**config.mk**
```make
export PLATFORM = asap7
export DESIGN_NAME = pwm_timer_mc
export DESIGN_NICKNAME = d
export VERILOG_FILES = /design/src/rtl/pwm_timer_pkg.sv /design/src/rtl/pwm_timer_ch.sv /design/src/rtl/pwm_timer_mc.sv
export SDC_FILE = /design/constraint.sdc
export NUM_CORES = 2
export LEC_CHECK = 0
export ABC_CLOCK_PERIOD_IN_PS = 520
export BUFFER_PORTS_ARGS = -buffer_cell BUFx2_ASAP7_75t_R
export CAP_MARGIN = 20
export CORE_UTILIZATION = 40
export CORNER = BC
export CTS_CLUSTER_DIAMETER = 10
export DETAILED_ROUTE_END_ITERATION = 10
export PLACE_DENSITY_LB_ADDON = 0.1
export REMOVE_ABC_BUFFERS = 1
export SLEW_MARGIN = 20
export SYNTH_ARGS = -nofsm -noshare
export SYNTH_HDL_FRONTEND = slang
export SYNTH_SLANG_ARGS = --single-unit
```
**constraint.sdc**
```tcl
# times in ps, capacitances in fF
create_clock -name i_clk -period 520 [get_ports i_clk]
set_input_delay 78 -clock i_clk [delete_from_list [all_inputs] [get_ports i_clk]]
set_output_delay 78 -clock i_clk [all_outputs]
set_load 5 [all_outputs]
```
**src/rtl/pwm_timer_pkg.sv**
```systemverilog
// Shared types and register map for the multi-channel PWM timer.
// Optional feature macro: PWM_TIMER_INVERT_EN (per-channel polarity bit in CTRL).
package pwm_timer_pkg;

  typedef enum logic [1:0] {
    IDLE = 2'd0,
    RUN  = 2'd1,
    DONE = 2'd2
  } state_t;

  localparam logic [1:0] REG_PERIOD = 2'd0;
  localparam logic [1:0] REG_DUTY   = 2'd1;
  localparam logic [1:0] REG_NCYC   = 2'd2;
  localparam logic [1:0] REG_CTRL   = 2'd3;

  localparam int unsigned CTRL_POL_BIT = 0;

endpackage

```
**src/rtl/pwm_timer_ch.sv**
```systemverilog
// One PWM timer channel: shadow registers, run FSM, period/cycle counters.
// Optional feature macro: PWM_TIMER_INVERT_EN (polarity bit from CTRL).
module pwm_timer_ch
  import pwm_timer_pkg::*;
#(
  parameter int unsigned CNT_W     = 16,
  parameter int unsigned CYC_W     = 16,
  parameter int unsigned END_PULSE = 10
) (
  input  logic             i_clk,
  input  logic             i_rst,
  input  logic             i_we,
  input  logic [1:0]       i_reg,
  input  logic [CNT_W-1:0] i_wdata,
  input  logic             i_start,
  input  logic             i_stop,
  output logic             o_pwm,
  output logic             o_timer_end,
  output logic             o_busy
);

  localparam int unsigned PW = (END_PULSE > 1) ? $clog2(END_PULSE) : 1;
  localparam logic [PW-1:0] PCNT_LAST = PW'(END_PULSE - 1);

  state_t state, state_nx;

  logic [CNT_W-1:0] period_sh, duty_sh, period_a, duty_a;
  logic [CYC_W-1:0] ncyc_sh, ncyc_a;
  logic             pol_sh, pol_a;

  logic [CNT_W-1:0] period_ef, duty_ef;
  logic [CYC_W-1:0] ncyc_ef;
  logic             pol_ef;

  logic [CNT_W-1:0] cnt, cnt_nx;
  logic [CYC_W-1:0] cyc, cyc_nx;
  logic [PW-1:0]    pcnt, pcnt_nx;
  logic             pwm_nx;
  logic             load;

  logic             proc, wrap;
  logic [CNT_W-1:0] p_period, p_duty, p_cnt;
  logic [CYC_W-1:0] p_ncyc, p_cyc;
  logic             p_pol;

  // Effective shadow values: a write in this cycle is visible to a same-cycle start/wrap.
  always_comb begin
    period_ef = (i_we && i_reg == REG_PERIOD) ? i_wdata : period_sh;
    duty_ef   = (i_we && i_reg == REG_DUTY)   ? i_wdata : duty_sh;
    ncyc_ef   = (i_we && i_reg == REG_NCYC)   ? i_wdata[CYC_W-1:0] : ncyc_sh;
`ifdef PWM_TIMER_INVERT_EN
    pol_ef    = (i_we && i_reg == REG_CTRL)   ? i_wdata[CTRL_POL_BIT] : pol_sh;
`else
    pol_ef    = 1'b0;
`endif
  end

  always_ff @(posedge i_clk) begin
    if (i_rst) begin
      period_sh <= '0;
      duty_sh   <= '0;
      ncyc_sh   <= '0;
      pol_sh    <= 1'b0;
    end else begin
      period_sh <= period_ef;
      duty_sh   <= duty_ef;
      ncyc_sh   <= ncyc_ef;
      pol_sh    <= pol_ef;
    end
  end

  // The start cycle processes count 0 itself, so the first PWM bit appears one clock later.
  always_comb begin
    state_nx = state;
    cnt_nx   = cnt;
    cyc_nx   = cyc;
    pcnt_nx  = pcnt;
    pwm_nx   = 1'b0;
    load     = 1'b0;
    proc     = 1'b0;
    wrap     = 1'b0;
    p_period = period_a;
    p_duty   = duty_a;
    p_ncyc   = ncyc_a;
    p_pol    = pol_a;
    p_cnt    = cnt;
    p_cyc    = cyc;

    case (state)
      IDLE: begin
        if (!i_stop && i_start && period_ef != '0) begin
          proc     = 1'b1;
          load     = 1'b1;
          state_nx = RUN;
          p_period = period_ef;
          p_duty   = duty_ef;
          p_ncyc   = ncyc_ef;
          p_pol    = pol_ef;
          p_cnt    = '0;
          p_cyc    = '0;
        end
      end
      RUN: begin
        if (i_stop) begin
          state_nx = IDLE;
          cnt_nx   = '0;
          cyc_nx   = '0;
        end else begin
          proc = 1'b1;
        end
      end
      DONE: begin
        if (i_stop || pcnt == PCNT_LAST) begin
          state_nx = IDLE;
          pcnt_nx  = '0;
        end else begin
          pcnt_nx = pcnt + 1'b1;
        end
      end
      default: state_nx = IDLE;
    endcase

    if (proc) begin
      pwm_nx = (p_cnt < p_duty) ^ p_pol;
      wrap   = ({1'b0, p_cnt} + (CNT_W+1)'(1)) >= {1'b0, p_period};
      if (wrap) begin
        cnt_nx = '0;
        load   = 1'b1;
        if (p_ncyc != '0 && (p_cyc + 1'b1) == p_ncyc) begin
          state_nx = DONE;
          pcnt_nx  = '0;
          cyc_nx   = '0;
        end else begin
          cyc_nx = p_cyc + 1'b1;
        end
      end else begin
        cnt_nx = p_cnt + 1'b1;
        cyc_nx = p_cyc;
      end
    end
  end

  always_ff @(posedge i_clk) begin
    if (i_rst) begin
      state    <= IDLE;
      cnt      <= '0;
      cyc      <= '0;
      pcnt     <= '0;
      o_pwm    <= 1'b0;
      period_a <= '0;
      duty_a   <= '0;
      ncyc_a   <= '0;
      pol_a    <= 1'b0;
    end else begin
      state <= state_nx;
      cnt   <= cnt_nx;
      cyc   <= cyc_nx;
      pcnt  <= pcnt_nx;
      o_pwm <= pwm_nx;
      if (load) begin
        period_a <= period_ef;
        duty_a   <= duty_ef;
        ncyc_a   <= ncyc_ef;
        pol_a    <= pol_ef;
      end
    end
  end

  assign o_busy      = (state != IDLE);
  assign o_timer_end = (state == DONE);

endmodule

```
**src/rtl/pwm_timer_mc.sv**
```systemverilog
// Multi-channel PWM timer top: register address decode and per-channel write fan-out.
// Optional feature macro: PWM_TIMER_INVERT_EN (handled inside each channel).
module pwm_timer_mc
  import pwm_timer_pkg::*;
#(
  parameter int unsigned NCH       = 4,
  parameter int unsigned CNT_W     = 16,
  parameter int unsigned CYC_W     = 16,
  parameter int unsigned END_PULSE = 10
) (
  input  logic                   i_clk,
  input  logic                   i_rst,
  input  logic                   i_we,
  input  logic [$clog2(NCH)+1:0] i_addr,
  input  logic [CNT_W-1:0]       i_wdata,
  input  logic [NCH-1:0]         i_start,
  input  logic [NCH-1:0]         i_stop,
  output logic [NCH-1:0]         o_pwm,
  output logic [NCH-1:0]         o_timer_end,
  output logic [NCH-1:0]         o_busy
);

  localparam int unsigned AW   = $clog2(NCH) + 2;
  localparam int unsigned CH_W = (NCH > 1) ? $clog2(NCH) : 1;

  logic [CH_W-1:0] ch_idx;
  logic [1:0]      reg_sel;

  assign reg_sel = i_addr[1:0];

  generate
    if (NCH > 1) begin : g_multi
      assign ch_idx = i_addr[AW-1:2];
    end else begin : g_single
      assign ch_idx = '0;
    end
  endgenerate

  for (genvar g = 0; g < NCH; g++) begin : g_ch
    logic we_ch;
    assign we_ch = i_we && (ch_idx == CH_W'(g));

    pwm_timer_ch #(
      .CNT_W    (CNT_W),
      .CYC_W    (CYC_W),
      .END_PULSE(END_PULSE)
    ) u_ch (
      .i_clk      (i_clk),
      .i_rst      (i_rst),
      .i_we       (we_ch),
      .i_reg      (reg_sel),
      .i_wdata    (i_wdata),
      .i_start    (i_start[g]),
      .i_stop     (i_stop[g]),
      .o_pwm      (o_pwm[g]),
      .o_timer_end(o_timer_end[g]),
      .o_busy     (o_busy[g])
    );
  end

endmodule
```
==> flow_summary_export.csv <==
group,metric,value,unit
status,status,"completed",
critical_path,worst-path-buf-inv,3,
cells_and_area,fin_nets,4106,
sta,fin_crit,443.9,ps
critical_path,cp.arrival,509,ps
critical_path,crit_path_cell_trace,"AND5x1 > AND5x1 > NAND2x1 > AO22x2 > BUFx3 > NAND2x2 > BUFx6f > OA211x2 > OR3x1 > AND4x1 > AND5x1 > AOI221x1 > BUFx3 > NAND2x1 > OA21x2 > AO21x1",
pwr,seqPwrFrac,39.8,%
yosys,netlist_instances,4137,
global_route,grt.busiest_layer,"M2",
sta,fin_ws,76.13,ps
yosys,yosys.area.top_type,"DFFHQNx1",
global_route,globalRouteTotalUtil,11.38,%
global_route,grtUsagem4,1.690,%
critical_path,worstPathRequired,586,ps
clocking,cts_buffers,42,
pwr,power_leakage,381.1,nW
critical_path,cpPeakStageDelay,42,ps
routing,drc,0,
clocking,ctsHtreeMaxLevel,2,
sta,rsz0062_at_grt,"no",
routing,dr.pass1.iters,6,
routing,final_antenna_net_count,0,
sta,max_freq,2.253,GHz
critical_path,startpoint_type,"register",
global_route,global_route.usage.m3,21.92,%
place,placed_cells,4359,
yosys,avgSynthCellArea,0.1226,µm²
cells_and_area,fillers,6369,
clocking,cts_setup_buffers,0,
clocking,cts.path.max_buffers,3,
sta,fin_crit_sh,85.36,%
pwr,ir_drop,3.237,mV
routing,wl_per_cell,3.123,µm
pwr,clockPowerShare,37.1,%
yosys,synth_most_common_cell,"DFFHQNx1",
pwr,combPwrFrac,23.1,%
clocking,cts_hold_buf,0,
routing,wl,13.84,mm
pwr,p_sw_share,31.47,%
yosys,yosys-top-cells-count,"DFFHQNx1 (540), AO21x1 (389), BUFx2 (322), NOR2x1 (303), AND2x2 (266)",
global_route,grt_pass1_wl,20.11,mm
critical_path,cp_common_cell,"AND5x1",
clocking,cts_tree,"done",
die,pin_count,43,
yosys,ys_async_sr_fraction,0,%
clocking,path_clk_slew,13,ps
cells_and_area,layout.cells.non_filler,4431,
yosys,synth.top_cells.by_area,"DFFHQNx1 (31%), AO21x1 (6.7%), OA211x2 (5.5%), NOR2x1 (5.2%), BUFx2 (4.6%)",
pwr,p_int,2.926,mW
global_route,grtUsagem2,30.24,%
routing,avgViaCountPerCell,8.692,
critical_path,crit_type,"reg -> reg",
critical_path,critPathSlowestCell,"DFFHQNx1",
routing,wl_m4,875,µm
global_route,overflow,0,
place,dpl.hpwl,9.848,mm
die,dieArea,0.001415,mm²
die,die_h,37.61,µm
yosys,ys.warnings.count,1,
routing,dr_wl_m3,6.436,mm
sta,worst_slew_pin_slew,192.4,ps
sta,slew_headroom,39.87,%
cells_and_area,antenna_cells,0,
flow_run,drv_cap,0,
yosys,synth_area,507.4,µm²
yosys,synth_top_area_share,31.04,%
critical_path,cp_max_fo,29,
die,die_x,37.61,µm
yosys,ys_ff_latch,540,
sta,hold_viol,0,
die,start_util,40.31,%
global_route,grt_max_degree,63,
die,core.rowCount,131,
place,io_buffer_count,42,
critical_path,setup.worst_path.end_class,"register",
clocking,root_buffer,"BUFx8",
routing,m2_length,6.268,mm
pwr,power_density,7982,mW/mm²
global_route,grt_pass1_vias,33370,
routing,drt_iter0_markers,889,
place,globalplace.congestion,0.5845,
critical_path,critical_path.top_delay_family,"simple AND/OR/NAND/NOR gates",
clocking,cts_sinks,540,
clocking,ctsResizeCount,0,
place,dp_slack,7.059,ps
yosys,synth-main-ff-cell,"DFFHQNx1",
pwr,p_sw,1.344,mW
routing,vias,38510,
clocking,clock_latency,79,ps
sta,setup_viol,0,
cells_and_area,drive_above_1_share,33.78,%
sta,finalClockSkew,9.677,ps
sta,slew_violations,0,
yosys,seq_area_frac_synth,31.04,%
yosys,synthDistinctLibCells,51,
min_path,hp-class,"in -> reg",
die,core_area,0.001259,mm²
cells_and_area,area_growth,5.420,%
[through the flow]
step	hold WS [ps]	instance area [µm²]	util, %	setup TNS [ps]	power (mW)
finish	13.57	534.9	42.49	0	4.270
global route	7.669	534.9	42.49	0	4.375
CTS	4.842	534.9	42.49	0	4.286
floorplan	34.38	479.3	-	-60638	2.488
detailed placement	35.47	514.1	40.85	0	2.731
global placement	35.22	514.1	40.85	0	2.734
[logic make-up (layout without fill, tap and decap cells)]
logic type      Yosys count  in the layout  synth area share [%]
compound gates         1248           1248                 27.36
simple gates           1522           1522                 27.77
fa+ha+maj                37             37                0.9569
xor+xnor                161            161                 5.092
flops                   540            540                 31.04
buf+inv                 629            595                 7.790
[power groups by stage]
stage / Sequential, mW / Clock, mW / Combinational [mW]
5_1_grt: 1.70 / 1.65 / 1.03
4_1_cts: 1.70 / 1.60 / 0.985
6_report: 1.70 / 1.59 / 0.986
3_5_place_dp: 1.75 / 0 / 0.982
3_3_place_gp: 1.75 / 0 / 0.984
2_1_floorplan: 1.74 / 0 / 0.748
[state kept, by name, summed over array words and instances, names as in the netlist]
| name | flops |
|---|---|
| g_ch.u_ch.cnt | 64 |
| g_ch.u_ch.cyc | 64 |
| g_ch.u_ch.duty_a | 64 |
| g_ch.u_ch.duty_sh | 64 |
| g_ch.u_ch.ncyc_a | 64 |
| g_ch.u_ch.ncyc_sh | 64 |
| g_ch.u_ch.o_pwm | 4 |
| g_ch.u_ch.pcnt | 16 |
| g_ch.u_ch.period_a | 64 |
| g_ch.u_ch.period_sh | 64 |
| g_ch.u_ch.state | 8 |
[placed cells by master, fill, tap and decap left out, drive strengths merged, types with 214 or more instances in the layout]
master | Yosys | layout
DFFHQN | 540 | 540
AO21 | 390 | 390
BUF | 366 | 309
NOR2 | 304 | 304
INV | 263 | 271
AND2 | 268 | 268
OA211 | 241 | 241
OA21 | 216 | 216
AND3 | 215 | 215
NAND2 | 214 | 214
[routing by layer]
layer,vias to the layer above,part of all wire (%)
M5,0,1.9
M1,14610,-
M2,22130,45
M3,1632,47
M4,144,6.3
M7,-,0
M6,0,0
[area by class of cell]
| class | count | area, µm² | share of cell area (%) |
|---|---|---|---|
| inverters | 263 | 11.53 | 2.156 |
| flip-flops and latches | 540 | 157.5 | 29.44 |
| clock buffers | 49 | 14.36 | 2.685 |
| multi-input cells | 2968 | 310.5 | 58.05 |
| clock inverters | 23 | 6.386 | 1.194 |
| well taps | 328 | 9.564 | 1.788 |
| repair buffers | 260 | 25.09 | 4.691 |
[path summary, 6_finish.rpt]
| kind | start | end | slack, ps | depth (start not counted) |
|---|---|---|---|---|
| worst max-delay path | g_ch[0].u_ch.period_sh[15] | g_ch[0].u_ch.duty_a[2] | 76 | 16 |
| worst min-delay path | i_stop[1] | g_ch[1].u_ch.state[1] | 14 | 2 |
| worst max register to register | g_ch[0].u_ch.period_sh[15] | g_ch[0].u_ch.duty_a[2] | 76 | 16 |
| worst min register to register | g_ch[1].u_ch.cnt[14] | g_ch[1].u_ch.cnt[14] | 36 | 1 |
No activity file was read; power rests on OpenSTA's default activity.
